This design was run with modified .lib files in place of the original ASAP7 PDK's. Gate delays, capacitances and power were changed (see the excerpt below), so these are not the results of the original ASAP7. The PDK's .lef, .gds and wire RC files are unchanged.

<file path="src/rtl/hazard_stall_ctrl.sv">
// hazard_stall_ctrl: load-use bubble, taken-branch flush and dmem wait-state freeze for the 5-stage pipe
module hazard_stall_ctrl #(
  parameter int CNT_W = 16
) (
  input  logic             clk,
  input  logic             rst_n,
  input  logic [4:0]       IF_ID_rs,
  input  logic [4:0]       IF_ID_rt,
  input  logic             IF_ID_uses_rt,
  input  logic [4:0]       ID_EX_rt,
  input  logic             ID_EX_MemRead,
  input  logic             branch_taken,
  input  logic             dmem_req,
  input  logic             dmem_ready,
  output logic             PC_write,
  output logic             IF_ID_write,
  output logic             IF_ID_flush,
  output logic             ID_EX_flush,
  output logic             pipe_hold,
  output logic [CNT_W-1:0] stall_count,
  output logic [CNT_W-1:0] flush_count
);
  typedef enum logic [1:0] {RUN, LOAD_STALL, MEM_WAIT} state_t;
  state_t state, state_nxt;
  logic br_pend, br_pend_nxt;
  logic load_use, do_hold, do_flush, do_bubble, any_branch;
  // Event decode; gated by rst_n so holds drop the instant reset asserts.
  always_comb begin
    load_use   = ID_EX_MemRead && ID_EX_rt != 5'd0 &&
                 (ID_EX_rt == IF_ID_rs || (IF_ID_uses_rt && ID_EX_rt == IF_ID_rt));
    any_branch = branch_taken || (state == MEM_WAIT && br_pend);
    do_hold    = rst_n && ((state == MEM_WAIT) ? !(dmem_req && dmem_ready)
                                               : (dmem_req && !dmem_ready));
    do_flush   = rst_n && !do_hold && any_branch;
    do_bubble  = rst_n && !do_hold && !do_flush && load_use && state != LOAD_STALL;
  end
  always_comb begin
    state_nxt   = do_hold ? MEM_WAIT : do_bubble ? LOAD_STALL : RUN;
    br_pend_nxt = do_hold && any_branch;
  end
  always_comb begin
    PC_write    = !(do_hold || do_bubble);
    IF_ID_write = !(do_hold || do_bubble);
    IF_ID_flush = do_flush;
    ID_EX_flush = do_flush || do_bubble;
    pipe_hold   = do_hold;
  end
  always_ff @(posedge clk or negedge rst_n) begin
    if (!rst_n) begin
      state       <= RUN;
      br_pend     <= 1'b0;
      stall_count <= '0;
      flush_count <= '0;
    end else begin
      state   <= state_nxt;
      br_pend <= br_pend_nxt;
      if (!PC_write && stall_count != '1) stall_count <= stall_count + CNT_W'(1);
      if (IF_ID_flush && flush_count != '1) flush_count <= flush_count + CNT_W'(1);
    end
  end
endmodule

</file>
<file path="config.mk">
export PLATFORM = asap7
export DESIGN_NAME = hazard_stall_ctrl
export DESIGN_NICKNAME = d
export VERILOG_FILES = /design/src/rtl/hazard_stall_ctrl.sv
export SDC_FILE = /design/constraint.sdc
export NUM_CORES = 1
export LEC_CHECK = 0
export BC_NLDM_LIB_FILES = /design/modified/asap7sc7p5t_AO_RVT_FF_nldm_211120.lib /design/modified/asap7sc7p5t_INVBUF_RVT_FF_nldm_220122.lib /design/modified/asap7sc7p5t_OA_RVT_FF_nldm_211120.lib /design/modified/asap7sc7p5t_SIMPLE_RVT_FF_nldm_211120.lib /design/modified/asap7sc7p5t_SEQ_RVT_FF_nldm_220123.lib
export BUFFER_PORTS_ARGS = -buffer_cell BUFx2_ASAP7_75t_R
export CAP_MARGIN = 20
export CORE_MARGIN = 1.5
export CORE_UTILIZATION = 40
export CORNER = BC
export DETAILED_ROUTE_END_ITERATION = 7
export HOLD_SLACK_MARGIN = 3.0
export PLACE_DENSITY = 0.66
export SLEW_MARGIN = 15
export SYNTH_ARGS = -nofsm -noshare
export SYNTH_HDL_FRONTEND = slang
export SYNTH_SLANG_ARGS = --single-unit
export TNS_END_PERCENT = 50
</file>
<file path="constraint.sdc">
# times in ps, capacitances in fF
create_clock -name clk -period 349 [get_ports clk]
set_clock_uncertainty 20 [all_clocks]
set_input_delay 69.8 -clock clk [delete_from_list [all_inputs] [get_ports clk]]
set_output_delay 69.8 -clock clk [all_outputs]
set_load 3 [all_outputs]
</file>
<file path="asap7_excerpts/config.mk">
# Some lines of asap7/config.mk
# A value set with ?= is a default, which the design's own settings replace.
export DONT_USE_CELLS          = *x1p*_ASAP7* *xp*_ASAP7*
export DONT_USE_CELLS          += SDF* ICG*
export MIN_ROUTING_LAYER       ?= M2
export MIN_CLK_ROUTING_LAYER   ?= M4
export MAX_ROUTING_LAYER       ?= M7
</file>
<file path="asap7_excerpts/tech.lef">
# Some lines of asap7/lef/asap7_tech_1x_201209.lef
LAYER M2
  TYPE ROUTING ;
  DIRECTION HORIZONTAL ;
  WIDTH 0.018 ;
  PITCH 0.045 0.036 ;
END M2
LAYER M3
  TYPE ROUTING ;
  DIRECTION VERTICAL ;
  PITCH 0.036 ;
  WIDTH 0.018 ;
END M3
LAYER M4
  TYPE ROUTING ;
  DIRECTION HORIZONTAL ;
  PITCH 0.048 ;
  WIDTH 0.024 ;
END M4
LAYER M5
  TYPE ROUTING ;
  DIRECTION VERTICAL ;
  PITCH 0.048 ;
  WIDTH 0.024 ;
END M5
LAYER M6
  TYPE ROUTING ;
  DIRECTION HORIZONTAL ;
  PITCH 0.064 ;
  WIDTH 0.032 ;
END M6
LAYER M7
  TYPE ROUTING ;
  DIRECTION VERTICAL ;
  PITCH 0.064 ;
  WIDTH 0.032 ;
  TYPE ROUTING ;
  DIRECTION VERTICAL ;
END M7
# Some lines of asap7/lef/asap7sc7p5t_28_R_1x_220121a.lef
SITE asap7sc7p5t
  CLASS CORE ;
  SIZE 0.054 BY 0.270 ;
END asap7sc7p5t
</file>
<file path="asap7_excerpts/setRC.tcl">
# Some lines of asap7/setRC.tcl
# kohm/um and fF/um, for estimates until the routed wires are extracted.
set_layer_rc -layer M2 -resistance 4.62311E-02 -capacitance 1.84542E-01
set_layer_rc -layer M3 -resistance 3.63251E-02 -capacitance 1.53955E-01
set_layer_rc -layer M4 -resistance 2.03083E-02 -capacitance 1.89434E-01
set_layer_rc -layer M5 -resistance 1.93005E-02 -capacitance 1.71593E-01
set_layer_rc -layer M6 -resistance 1.18619E-02 -capacitance 1.76146E-01
set_layer_rc -layer M7 -resistance 1.25311E-02 -capacitance 1.47030E-01
set_wire_rc -signal -resistance 3.23151E-02 -capacitance 1.73323E-01
set_wire_rc -clock -resistance 5.13971E-02 -capacitance 1.44549E-01
</file>
<file path="asap7_excerpts/modified/cells.lib">
/* Modified .lib (not the original ASAP7 values) */
/* An excerpt, not the whole library; the values are the modified ones that the flow read. It holds,
   for a selection of cell families, the type with the most instances after synthesis (run 1). It
   also covers part of the worst setup path after synthesis (run 1). Delay tables are given for some
   arcs of that path, cut to the rows and columns near its slews and loads. Where several tables fit
   an arc's edges, the slowest sets its delay; tables that set no delay on this path are left out.
   Further tables are examples, with their first few index points only. All files have the units and
   conditions of the first. Everything else is left out. */
/* /design/modified/asap7sc7p5t_AO_RVT_FF_nldm_211120.lib (modified) */
library (asap7sc7p5t_AO_RVT_FF_nldm_211120) {
  delay_model : table_lookup;
  capacitive_load_unit (1,ff);
  leakage_power_unit : "1pW";
  time_unit : "1ps";
  voltage_unit : "1V";
  nom_voltage : 0.77;
  lu_table_template (delay_template_7x7_x1) {
    variable_1 : input_net_transition;
    variable_2 : total_output_net_capacitance;
  }
  cell (AOI21x1_ASAP7_75t_R) {
    area : 0.11664;
    leakage_power () {
      value : 64.6341;
    }
    pin (Y) {
      direction : output;
      function : "(!A1 * !B) + (!A2 * !B)";
      timing () {
        related_pin : "A1";
        timing_sense : negative_unate;
        timing_type : combinational;
        cell_rise (delay_template_7x7_x1) {
          index_1 ("5, 10");
          index_2 ("0.36, 0.72");
          values ( \
            "9.72807, 11.4171", \
            "11.2606, 13.1383" \
          );
        }
      }
    }
    pin (A1) {
      direction : input;
      capacitance : 1.53734;
    }
    pin (A2) {
      direction : input;
      capacitance : 1.35131;
    }
    pin (B) {
      direction : input;
      capacitance : 1.53961;
    }
  }
}
/* /design/modified/asap7sc7p5t_INVBUF_RVT_FF_nldm_220122.lib (modified) */
library (asap7sc7p5t_INVBUF_RVT_FF_nldm_211120) {
  lu_table_template (delay_template_7x7_x1) {
    variable_1 : input_net_transition;
    variable_2 : total_output_net_capacitance;
  }
  power_lut_template (power_template_7x7_x1) {
    variable_1 : input_transition_time;
    variable_2 : total_output_net_capacitance;
  }
  cell (BUFx2_ASAP7_75t_R) {
    area : 0.0729;
    leakage_power () {
      value : 80.8901;
    }
    pin (Y) {
      direction : output;
      function : "A";
    }
    pin (A) {
      direction : input;
      capacitance : 0.750155;
    }
  }
  cell (BUFx6f_ASAP7_75t_R) {
    area : 0.1458;
    pin (Y) {
      direction : output;
      function : "A";
      timing () {
        related_pin : "A";
        timing_sense : positive_unate;
        timing_type : combinational;
        cell_rise (delay_template_7x7_x1) {
          index_1 ("20, 40");
          index_2 ("5.76, 11.52");
          values ( \
            "23.4601, 27.4961", \
            "28.3193, 32.4564" \
          );
        }
      }
    }
    pin (A) {
      direction : input;
      capacitance : 1.73311;
    }
  }
  cell (INVx1_ASAP7_75t_R) {
    area : 0.04374;
    leakage_power () {
      value : 17.2866;
    }
    pin (Y) {
      direction : output;
      function : "!A";
      timing () {
        related_pin : "A";
        timing_sense : negative_unate;
        timing_type : combinational;
        cell_rise (delay_template_7x7_x1) {
          index_1 ("5, 10, 20");
          index_2 ("0.72, 1.44, 2.88");
          values ( \
            "4.68473, 6.46604, 9.95413", \
            "6.01789, 7.98289, 11.4553", \
            "7.90457, 10.5147, 14.6276" \
          );
        }
      }
      internal_power () {
        related_pin : "A";
        rise_power (power_template_7x7_x1) {
          index_1 ("5, 10, 20");
          index_2 ("0.72, 1.44");
          values ( \
            "0.120208, 0.123803", \
            "0.115739, 0.117903", \
            "0.1173, 0.118146" \
          );
        }
      }
    }
    pin (A) {
      direction : input;
      capacitance : 0.704227;
    }
  }
}
/* /design/modified/asap7sc7p5t_OA_RVT_FF_nldm_211120.lib (modified) */
library (asap7sc7p5t_OA_RVT_FF_nldm_211120) {
  lu_table_template (delay_template_7x7_x1) {
    variable_1 : input_net_transition;
    variable_2 : total_output_net_capacitance;
  }
  cell (OAI21x1_ASAP7_75t_R) {
    area : 0.11664;
    leakage_power () {
      value : 54.9448;
    }
    pin (Y) {
      direction : output;
      function : "(!A1 * !A2) + (!B)";
      timing () {
        related_pin : "A1";
        timing_sense : negative_unate;
        timing_type : combinational;
        cell_rise (delay_template_7x7_x1) {
          index_1 ("5, 10");
          index_2 ("0.72, 1.44");
          values ( \
            "9.60637, 12.0205", \
            "11.5032, 13.8794" \
          );
        }
      }
    }
    pin (A1) {
      direction : input;
      capacitance : 1.12768;
    }
    pin (A2) {
      direction : input;
      capacitance : 0.981817;
    }
    pin (B) {
      direction : input;
      capacitance : 1.25479;
    }
  }
}
/* /design/modified/asap7sc7p5t_SIMPLE_RVT_FF_nldm_211120.lib (modified) */
library (asap7sc7p5t_SIMPLE_RVT_FF_nldm_250407) {
  lu_table_template (delay_template_7x7) {
    variable_1 : input_net_transition;
    variable_2 : total_output_net_capacitance;
  }
  power_lut_template (power_template_7x7) {
    variable_1 : input_transition_time;
    variable_2 : total_output_net_capacitance;
  }
  cell (AND4x1_ASAP7_75t_R) {
    area : 0.10206;
    cell_leakage_power : 42.5943;
    leakage_power () {
      value : 42.5943;
    }
    pin (Y) {
      direction : output;
      function : "(A * B * C * D)";
      timing () {
        related_pin : "A";
        timing_sense : positive_unate;
        timing_type : combinational;
        cell_rise (delay_template_7x7) {
          index_1 ("5, 10, 20");
          index_2 ("0.72, 1.44, 2.88");
          values ( \
            "18.4633, 21.262, 25.9601", \
            "19.5861, 22.3836, 27.07", \
            "22.0996, 24.8844, 29.5566" \
          );
        }
      }
    }
    pin (A) {
      direction : input;
      capacitance : 0.683894;
    }
    pin (B) {
      direction : input;
      capacitance : 0.638413;
    }
    pin (C) {
      direction : input;
      capacitance : 0.636595;
    }
    pin (D) {
      direction : input;
      capacitance : 0.655258;
    }
  }
  cell (NAND2x1_ASAP7_75t_R) {
    area : 0.08748;
    cell_leakage_power : 41.623;
    leakage_power () {
      value : 41.623;
    }
    pin (Y) {
      direction : output;
      function : "(!A) + (!B)";
    }
    pin (A) {
      direction : input;
      capacitance : 1.04661;
    }
    pin (B) {
      direction : input;
      capacitance : 1.04813;
    }
  }
  cell (NAND2x2_ASAP7_75t_R) {
    area : 0.1458;
    pin (Y) {
      direction : output;
      function : "(!A) + (!B)";
      timing () {
        related_pin : "B";
        timing_sense : negative_unate;
        timing_type : combinational;
        cell_rise (delay_template_7x7) {
          index_1 ("20, 40, 80");
          index_2 ("1.44, 2.88, 5.76, 11.52");
          values ( \
            "11.7975, 15.0392, 20.2049, 29.2668", \
            "15.626, 19.8395, 26.62, 37.2412", \
            "21.3515, 26.91, 35.8129, 49.7705" \
          );
        }
      }
    }
    pin (A) {
      direction : input;
      capacitance : 2.03612;
    }
    pin (B) {
      direction : input;
      capacitance : 2.15511;
    }
  }
  cell (NOR2x1_ASAP7_75t_R) {
    area : 0.08748;
    cell_leakage_power : 21.1015;
    leakage_power () {
      value : 21.1015;
    }
    pin (Y) {
      direction : output;
      function : "(!A * !B)";
      timing () {
        related_pin : "A";
        timing_sense : negative_unate;
        timing_type : combinational;
        cell_rise (delay_template_7x7) {
          index_1 ("5, 10, 20");
          index_2 ("0.72, 1.44, 2.88");
          values ( \
            "7.75681, 9.91643, 14.1404", \
            "9.1501, 11.3786, 15.6237", \
            "10.9451, 13.6021, 18.3191" \
          );
        }
      }
    }
    pin (A) {
      direction : input;
      capacitance : 1.51432;
    }
    pin (B) {
      direction : input;
      capacitance : 1.53482;
    }
  }
  cell (OR3x1_ASAP7_75t_R) {
    area : 0.08748;
    cell_leakage_power : 40.0437;
    leakage_power () {
      value : 40.0437;
    }
    pin (Y) {
      direction : output;
      function : "(A) + (B) + (C)";
    }
    pin (A) {
      direction : input;
      capacitance : 0.607936;
    }
    pin (B) {
      direction : input;
      capacitance : 0.570264;
    }
    pin (C) {
      direction : input;
      capacitance : 0.601029;
    }
  }
  cell (OR4x2_ASAP7_75t_R) {
    area : 0.11664;
    pin (Y) {
      direction : output;
      function : "(A) + (B) + (C) + (D)";
      timing () {
        related_pin : "B";
        timing_sense : positive_unate;
        timing_type : combinational;
        cell_fall (delay_template_7x7) {
          index_1 ("20, 40");
          index_2 ("2.88, 5.76");
          values ( \
            "56.8552, 65.0897", \
            "63.8356, 72.049" \
          );
        }
      }
    }
    pin (A) {
      direction : input;
      capacitance : 0.610966;
    }
    pin (B) {
      direction : input;
      capacitance : 0.570992;
    }
    pin (C) {
      direction : input;
      capacitance : 0.568865;
    }
    pin (D) {
      direction : input;
      capacitance : 0.585635;
    }
  }
  cell (TIEHIx1_ASAP7_75t_R) {
    area : 0.04374;
    cell_leakage_power : 0.812955;
    leakage_power () {
      value : 0.812955;
    }
    pin (H) {
      direction : output;
      function : "1";
    }
  }
  cell (XNOR2x1_ASAP7_75t_R) {
    area : 0.17496;
    pin (Y) {
      direction : output;
      function : "(A * B) + (!A * !B)";
      timing () {
        related_pin : "B";
        timing_sense : positive_unate;
        timing_type : combinational;
        when : "A";
        cell_rise (delay_template_7x7) {
          index_1 ("10, 20, 40");
          index_2 ("0.72, 1.44");
          values ( \
            "22.4138, 24.533", \
            "24.9452, 27.0868", \
            "28.694, 30.8765" \
          );
        }
      }
    }
    pin (A) {
      direction : input;
      capacitance : 1.81572;
    }
    pin (B) {
      direction : input;
      capacitance : 1.83518;
    }
  }
  cell (XNOR2x2_ASAP7_75t_R) {
    area : 0.16038;
    cell_leakage_power : 98.7936;
    leakage_power () {
      value : 98.7936;
    }
    pin (Y) {
      direction : output;
      function : "(A * B) + (!A * !B)";
      internal_power () {
        related_pin : "B";
        rise_power (power_template_7x7) {
          index_1 ("5, 10");
          index_2 ("1.44, 2.88");
          values ( \
            "1.30689, 1.32751", \
            "1.2944, 1.31379" \
          );
        }
      }
    }
    pin (A) {
      direction : input;
      capacitance : 1.16882;
    }
    pin (B) {
      direction : input;
      capacitance : 1.09549;
    }
  }
}
/* /design/modified/asap7sc7p5t_SEQ_RVT_FF_nldm_220123.lib (modified) */
library (asap7sc7p5t_SEQ_RVT_FF_nldm_220123) {
  lu_table_template (delay_template_7x7) {
    variable_1 : input_net_transition;
    variable_2 : total_output_net_capacitance;
  }
  power_lut_template (passive_power_template_7x1) {
    variable_1 : input_transition_time;
  }
  cell (DFFASRHQNx1_ASAP7_75t_R) {
    area : 0.37908;
    leakage_power () {
      value : 123.936;
    }
    pin (QN) {
      direction : output;
      function : "IQN";
      timing () {
        related_pin : "CLK";
        timing_sense : non_unate;
        timing_type : rising_edge;
        cell_fall (delay_template_7x7) {
          index_1 ("5, 10");
          index_2 ("1.44, 2.88, 5.76");
          values ( \
            "48.5288, 56.1079, 67.6679", \
            "50.3735, 57.9534, 69.5099" \
          );
        }
      }
    }
    pin (CLK) {
      direction : input;
      capacitance : 0.558499;
      internal_power () {
        when : "(!D * !RESETN * !SETN * !QN)";
        rise_power (passive_power_template_7x1) {
          index_1 ("5, 10");
          values ( \
            "0.31443, 0.30988" \
          );
        }
      }
    }
    pin (D) {
      direction : input;
      capacitance : 0.692006;
    }
    pin (RESETN) {
      direction : input;
      capacitance : 0.891229;
    }
    pin (SETN) {
      direction : input;
      capacitance : 1.29255;
    }
    ff (IQN,IQNN) {
      clear : "!SETN";
      clocked_on : "CLK";
      next_state : "!D";
      preset : "!RESETN";
    }
  }
}
</file>
# results with the modified .lib
**Use of the excerpt's cells after synthesis (run 1)**

Cells by type:

| cell | count | total area (µm²) |
|---|---|---|
| INVx1 | 46 | 2.012 |
| DFFASRHQNx1 | 35 | 13.268 |
| XNOR2x2 | 25 | 4.010 |
| AND4x1 | 9 | 0.919 |
| OR3x1 | 8 | 0.700 |
| XNOR2x1 | 6 | 1.050 |
| BUFx2 | 6 | 0.437 |
| OAI21x1 | 5 | 0.583 |
| OR4x2 | 4 | 0.467 |
| NAND2x1 | 3 | 0.262 |
| NOR2x1 | 3 | 0.262 |
| AOI21x1 | 2 | 0.233 |
| BUFx6f | 1 | 0.146 |
| NAND2x2 | 1 | 0.146 |
| TIEHIx1 | 1 | 0.044 |
| other types (15) | 54 | 5.788 |
| total | 209 | 30.326 |

**Cell delays on the worst setup path before layout (run 1)**

No wires, ideal clock.

- Kind: register to register
- Clock arrival at the launching flip-flop: 0.0 ps

Arc by arc:

| cell | timing arc | edges | input slew (ps) | fanout | output load (fF) | cell delay (ps) |
|---|---|---|---|---|---|---|
| DFFASRHQNx1 | CLK to QN | rise to fall | 0.0 | 5 | 3.67 | 57.4 |
| OR4x2 | B to Y | fall to fall | 36.7 | 6 | 3.92 | 65.6 |
| OR3x2 | B to Y | fall to fall | 29.6 | 7 | 4.44 | 54.5 |
| OR5x1 | D to Y | fall to fall | 28.3 | 1 | 2.16 | 63.6 |
| NAND2x2 | B to Y | fall to rise | 30.3 | 5 | 4.00 | 19.8 |
| BUFx6f | A to Y | rise to rise | 23.7 | 10 | 7.51 | 25.6 |
| OR4x2 | D to Y | rise to rise | 15.6 | 1 | 1.82 | 26.1 |
| XNOR2x1 | B to Y | rise to rise | 14.4 | 1 | 0.69 | 23.4 |

- Arrival: 336.1 ps
- Data required time: 309.4 ps
- Setup slack: -26.7 ps

# results with the modified .lib
==> reports/results.ini, run 1 <==
[run_status]
status=finished with violations
violations=setup timing

[logic_synthesis]
yosys_warnings=1
synth_xor_area_share_pct=16.7
avgSynthCellArea_um2=0.145
synth_comb_area_leader=simple AND/OR/NAND/NOR gates
synthTopCellsByArea=DFFASRHQNx1 (44%), XNOR2x2 (13%), INVx1 (6.6%)
yosys.area_share.simple_pct=22.6
synth-seq-cells=35
synthAdderAreaFrac_pct=0
synthArstFlopShare_pct=100
ys_seq_area_share_pct=43.8
syn_area_um2=30.3
synth_ff_type=DFFASRHQNx1
yosysTopAreaCell=DFFASRHQNx1
synth_cells=209
yosysTopAreaCellShare_pct=43.8
synth_compound_gate_area_share_pct=8.27
synth.distinct_cells=30

[cells_and_area]
multi_input_area_um2=14.6
seqCellArea_um2=13.3
fin_util_pct=56.1
syn2layout_area_growth_pct=34.7
diodes=0
final.fill_count=409
final_cells=394
drive_above_1_share_pct=47.6
num-nets-final=354

[worst_setup_path]
critical_path.slowest_cell=OR5x1
worst-path-buf-inv=0
crit_chain=OR4x2 -> OR3x2 -> OR5x1 -> NAND2x2 -> OR5x1 -> XNOR2x2
required_ps=374
criticalPathCategory=reg2reg
cp_top_family=simple AND/OR/NAND/NOR gates
cpMostUsedCell=OR5x1
worst-path-max-fanout=7
worstSetupStartpointType=flip-flop
critPathMaxStageDelay_ps=74
worst_setup_path_end_kind=flip-flop
cp.arrival_ps=388

[floorplanning]
fp-row-count=31
coreArea_um2=72.8
die_x_um=11.7
io_pins=59
initial_utilization_pct=41.7
die_height_um=11.7
die_area_um2=137

[placement]
gp_congestion=0.523
dp_cells=379
port_buffers=58
dp_hpwl_um=500
dp_slack_ps=-6.49

[sta]
hold_violations=0
max-slew-margin-rel_pct=66.2
worstMarginPinSlew_ps=108
setup_viol=16
fin_crit_ps=363
drv_slew=0
period_share_pct=104
fin_ws_ps=-14.3
final.setup.tns_ps=-135
rsz0062_at_grt=true
max_freq_mhz=2750

[power]
power_frac_clock_pct=16.8
p_int_mw=0.440
power_density_nw_per_um2=16700
switching_share_pct=35.7
share_seq_of_total_power_pct=30.7
max-vdd-ir-drop_mv=3.22
comb_power_share_pct=52.5
switchingPower_mw=0.244
p_leak_nw=17.3

[detailed_routing]
viasPerCell=5.64
drc=0
routed_wl_um=619
first_iter_violations=74
firstDrtPassIters=4
dr_wl_m3_um=277
wl_m2_um=241
via_count=2222
routedWlPerCell_um=1.57
dr.max_layer_used=M5
route.m4.wl_um=73
ant_nets=0

[global_route]
grt_overflow=0
grt_util_all_layers_pct=5.66
first_global_vias=2142
grt_max_degree=25
grt_pass1_wl_um=1010

[clock_network]
cts.sinks=35
clk_path_buf_depth=2
cts_inserted_buffers=5
cts-root-buf=BUFx2
postCtsHoldBufs=0
cts_tree=done
clk_latency_ps=58
h-tree-depth=2
clk_pin_slew_worst_paths_ps=37

[run]
max-cap-violations=0

[hold_path]
hold_path_class=in2async

[registers in the layout, summed over array words and instances, names as in the netlist]
name         flops
state            2
br_pend          1
stall_count     16
flush_count     16
[routing by layer]
metal / GRT usage [%] / up-vias
M7: 0 / -
M6: 0 / 0
M5: 1.87 / 0
M4: 3.04 / 31
M3: 10.3 / 124
M2: 12.7 / 1183
M1: - / 884
[per-stage QoR]
stage          area, µm²  hold slack, ps  power [mW]
2_1_floorplan       31.8            26.0       0.422
3_5_place_dp        39.3            28.3       0.572
3_3_place_gp        39.3            28.6       0.570
6_report            40.9            11.7       0.684
4_1_cts             40.6            10.8       0.688
5_1_grt             40.9            8.42       0.710
[cell families after synthesis]
group / after synthesis
AOI/OAI and AO/OA: 20
xor gates and xnor gates: 31
buffers and inverters: 53
DFF: 35
other: 1
and+or+nand+nor: 69
[what timing repair did]
action                                  4_1_cts  5_1_grt
gates resized for setup                       6        1
setup buffers                                 5        2
pin swaps                                    10       16
cloned                                        1        0
endpoints found under the setup margin       15       21
[layout make-up]
type	instances	share of cell area, %
Clock buffer	7	1.68
Inverter	46	4.93
Multi-Input combinational cell	121	35.8
Sequential cell	35	32.5
Tap cell	62	4.43
Tie cell	35	3.75
Timing Repair Buffer	88	16.9
[path summary, 6_finish.rpt]
path                                         to            start  cells after the start  slack, ps
worst max-delay path             flush_count[7]   flush_count[2]                      6        -14
worst min-delay path            stall_count[14]            rst_n                      2         12
worst max register to register   flush_count[7]   flush_count[2]                      6        -14
worst min register to register  stall_count[15]  stall_count[15]                      1         28
max in group asynchronous        stall_count[5]            rst_n                      2        263
min in group clk                        br_pend     branch_taken                      2         13
[cell usage in the layout (no fill, tap or decap), types with 8 or more instances in the layout]
cell	count
AND4x1	9
TIEHIx1	35
INVx1	46
OR3x1	8
DFFASRHQNx1	35
AND2x2	8
BUFx3	34
BUFx2	59
XNOR2x2	25
[Yosys cell counts (2+ instances only)]
cell	n
AND4x1	9
AND3x1	6
OA211x2	2
DFFASRHQNx1	35
OAI21x1	5
OR3x2	4
BUFx2	6
OR2x2	5
AOI21x1	2
OR3x4	3
NAND2x1	3
XNOR2x1	6
NOR2x1	3
OR4x2	4
XNOR2x2	25
AO21x1	2
OR3x1	8
AND2x2	9
INVx1	46
OR4x1	6
OR5x1	4
AND5x1	4
OA21x2	5
[power groups by stage]
stage	combinational (mW)	clock, mW	sequential, mW
after floorplan	0.195	0	0.227
after global placement	0.356	0	0.214
after CTS	0.362	0.116	0.210
final	0.359	0.115	0.210
after global routing	0.376	0.120	0.213
after detailed placement	0.357	0	0.215
No activity file was read; power rests on OpenSTA's default activity.
==> run 2, diff against run 1 <==
--- a/config.mk
+++ b/config.mk
@@ -5,6 +5,7 @@
 export SDC_FILE = /design/constraint.sdc
 export NUM_CORES = 1
 export LEC_CHECK = 0
+export ABC_AREA = 1
 export BC_NLDM_LIB_FILES = /design/modified/asap7sc7p5t_AO_RVT_FF_nldm_211120.lib /design/modified/asap7sc7p5t_INVBUF_RVT_FF_nldm_220122.lib /design/modified/asap7sc7p5t_OA_RVT_FF_nldm_211120.lib /design/modified/asap7sc7p5t_SIMPLE_RVT_FF_nldm_211120.lib /design/modified/asap7sc7p5t_SEQ_RVT_FF_nldm_220123.lib
 export BUFFER_PORTS_ARGS = -buffer_cell BUFx2_ASAP7_75t_R
 export CAP_MARGIN = 20
@@ -13,7 +14,6 @@
 export CORNER = BC
 export DETAILED_ROUTE_END_ITERATION = 7
 export HOLD_SLACK_MARGIN = 3.0
-export PLACE_DENSITY = 0.66
 export SLEW_MARGIN = 15
 export SYNTH_ARGS = -nofsm -noshare
 export SYNTH_HDL_FRONTEND = slang
# results with the modified .lib
==> reports/results.ini, run 2 <==
[run_status]
violations=setup timing
status=finished with violations

[sta]
hold-worst-slack_ps=15.4  ; +3.72 ps
hold_violations=0  ; unchanged
fin_ws_ps=-3.90  ; +10.4 ps
drv_slew=0  ; unchanged
worstMarginPinSlew_ps=97.0  ; -11.1 ps
max-slew-margin-rel_pct=69.7  ; +3.5 points
fin_crit_ps=353  ; -10.4 ps
rsz0062_at_grt=true
max_freq_mhz=2830  ; +2.9%
setup_viol=1  ; -15
period_share_pct=101  ; -3.0 points

[logic_synthesis]
syn_area_um2=37.3  ; +23%
synth_ff_type=DFFASRHQNx1
ys_seq_area_share_pct=35.6  ; -8.1 points
yosysTopAreaCell=DFFASRHQNx1
yosys_warnings=1  ; unchanged
synth.distinct_cells=22  ; -27%
synth_common_cells=NAND2x1 (62), INVx1 (55), DFFASRHQNx1 (35), OAI21x1 (28), XOR2x2 (21)
synthTopCellsByArea=DFFASRHQNx1 (36%), NAND2x1 (15%), XOR2x2 (9.0%)
avgSynthCellArea_um2=0.131  ; -9.6%
yosysTopAreaCellShare_pct=35.6  ; -8.1 points
synth-seq-cells=35  ; unchanged
synthArstFlopShare_pct=100  ; unchanged
synth_most_common_cell=NAND2x1
synth_cells=284  ; +36%

[global_route]
grt_pass1_wl_um=1120  ; +11%
grt_max_degree=26  ; +4.0%
first_global_vias=2482  ; +16%
grt_util_all_layers_pct=5.16  ; -0.50 points
grt_overflow=0  ; unchanged

[worst_setup_path]
r2r-end=stall_count[12]
critPathMaxStageDelay_ps=59  ; -15 ps
worstSetupStartpointType=flip-flop
cp-endpoint=ID_EX_flush
required_ps=259  ; -115 ps
worst-path-max-fanout=3  ; -4
critical_path.slowest_cell=DFFASRHQNx1
worst_setup_path_end_kind=output pin
ff2ff_path_depth=8  ; +2
worstReg2RegStart=stall_count[0]
crit_chain=INVx2 -> AND2x2 -> OAI21x1 -> AND2x2 -> NAND3x2 -> NOR2x1 -> AO21x1 -> BUFx3
cp.arrival_ps=263  ; -125 ps
r2r_slack_ps=15  ; +29 ps
criticalPathCategory=reg2out
cpMostUsedCell=AND2x2
setup.worst_path.start=state[1]

[cells_and_area]
num-nets-final=407  ; +15%
syn2layout_area_growth_pct=22.4
final.fill_count=526  ; +29%
layout_common_cells=NAND2x1 (62), BUFx2 (62), INVx1 (54)
fin_util_pct=50.2  ; -5.9 points
top_regs=flush_count (16), stall_count (16), state (2)
diodes=0  ; unchanged
final_cells=456  ; +16%
drive_above_1_share_pct=30.3  ; -17 points

[placement]
port_buffers=58  ; unchanged
gp_congestion=0.515  ; -1.5%
dp_cells=444  ; +17%
dp_hpwl_um=550  ; +10%

[detailed_routing]
viasPerCell=5.46  ; -3.2%
drc=0  ; unchanged
via_count=2490  ; +12%
first_iter_violations=29  ; -61%
ant_nets=0  ; unchanged
routed_wl_um=658  ; +6.3%
routedWlPerCell_um=1.44  ; -8.2%
firstDrtPassIters=3  ; -1

[floorplanning]
die_height_um=12.7  ; +8.1%
fp-row-count=35  ; +13%
coreArea_um2=90.8  ; +25%
die_x_um=12.7  ; +8.1%
io_pins=59  ; unchanged
die_area_um2=160  ; +17%
initial_utilization_pct=41.0  ; -0.65 points

[hold_path]
hold_path_class=in2reg

[clock_network]
cts-root-buf=BUFx2
cts.sinks=35  ; unchanged
clk_path_buf_depth=2  ; unchanged
clk_pin_slew_worst_paths_ps=40  ; +3 ps
cts_inserted_buffers=5  ; unchanged
clk_latency_ps=59  ; about the same
cts_tree=done
h-tree-depth=2  ; unchanged

[run]
max-cap-violations=0  ; unchanged

[power]
p_leak_nw=16.7  ; -3.7%
max-vdd-ir-drop_mv=3.20  ; -0.80%
power_density_nw_per_um2=11500  ; -31%

==> run 2: per-layer routing <==
metal | GRT usage (%) | wire length (µm) | vias up | part of all wire, %
M6 | 0 | 0 | 0 | 0
M7 | 0 | 0 | - | 0
M2 | 11.0 | 252 | 1313 | 38
M3 | 10.0 | 313 | 107 | 48
M4 | 2.35 | 58 | 36 | 8.8
M5 | 1.93 | 34 | 0 | 5.2
M1 | - | - | 1034 | -
==> run 2: what timing repair did <==
action,CTS,global route
pin swaps,6,2
gates resized for setup,4,2
setup endpoints to repair,3,4
setup buffers,2,0
gates cloned,0,0
hold buffers,2,0
endpoints found under the hold margin,1,0
==> run 2: critical path, delay by kind of cell, from the launching register on <==
kind | cells | cell delay [ps]
AOI/OAI and AO/OA | 2 | 44
buffers and inverters | 2 | 34
DFF | 1 | 59
and+or+nand+nor | 4 | 66
==> run 2: how the worst min path moves through the flow <==
stage | start | endpoint | slack [ps] | cells after the start
6_report | dmem_ready | state[1] | 15 | 4
5_1_grt | dmem_ready | state[1] | 15 | 4
4_1_cts | dmem_ready | state[1] | 14 | 4
3_5_place_dp | stall_count[6] | stall_count[6] | 27 | 1
3_3_place_gp | stall_count[6] | stall_count[6] | 28 | 1
2_1_floorplan | stall_count[6] | stall_count[6] | 25 | 1
==> run 2: cells by family (layout without fill, tap and decap cells) <==
kind of cell	count (synthesis)	count (layout)	share of synthesized area [%]
AO/OA/AOI/OAI	36	36	11.1
flip-flops	35	35	35.6
XOR/XNOR	23	23	9.94
AND/OR/NAND/NOR	126	126	33.7
other	1	35	0.117
buffers and inverters	63	131	9.55
==> run 2: final cells by class <==
class | instances | area [µm²] | share of cell area, %
Clock buffer | 5 | 0.365 | 0.799
Multi-Input combinational cell | 185 | 20.5 | 45.0
Sequential cell | 35 | 13.3 | 29.1
Tie cell | 35 | 1.53 | 3.36
Tap cell | 70 | 2.04 | 4.48
Inverter | 55 | 2.43 | 5.34
Timing Repair Buffer | 68 | 5.23 | 11.5
Clock inverter | 3 | 0.190 | 0.416
==> run 2: metrics by stage <==
stage	power (mW)	cell area, µm²	setup TNS [ps]	setup WS (ps)
3_5_place_dp	0.437	44.5	0	16.3
6_report	0.524	45.6	-3.90	-3.90
3_3_place_gp	0.436	44.5	0	17.8
4_1_cts	0.529	45.6	-9.55	-7.40
5_1_grt	0.545	45.6	-37.1	-17.9
2_1_floorplan	0.370	38.8	0	3.97
==> run 2: power by group <==
part           leakage (nW)  internal, mW  switching [mW]  total [mW]
sequential             2.48         0.143          0.0465       0.189
clock                 0.263        0.0304          0.0600      0.0904
combinational          13.9         0.119           0.125       0.244
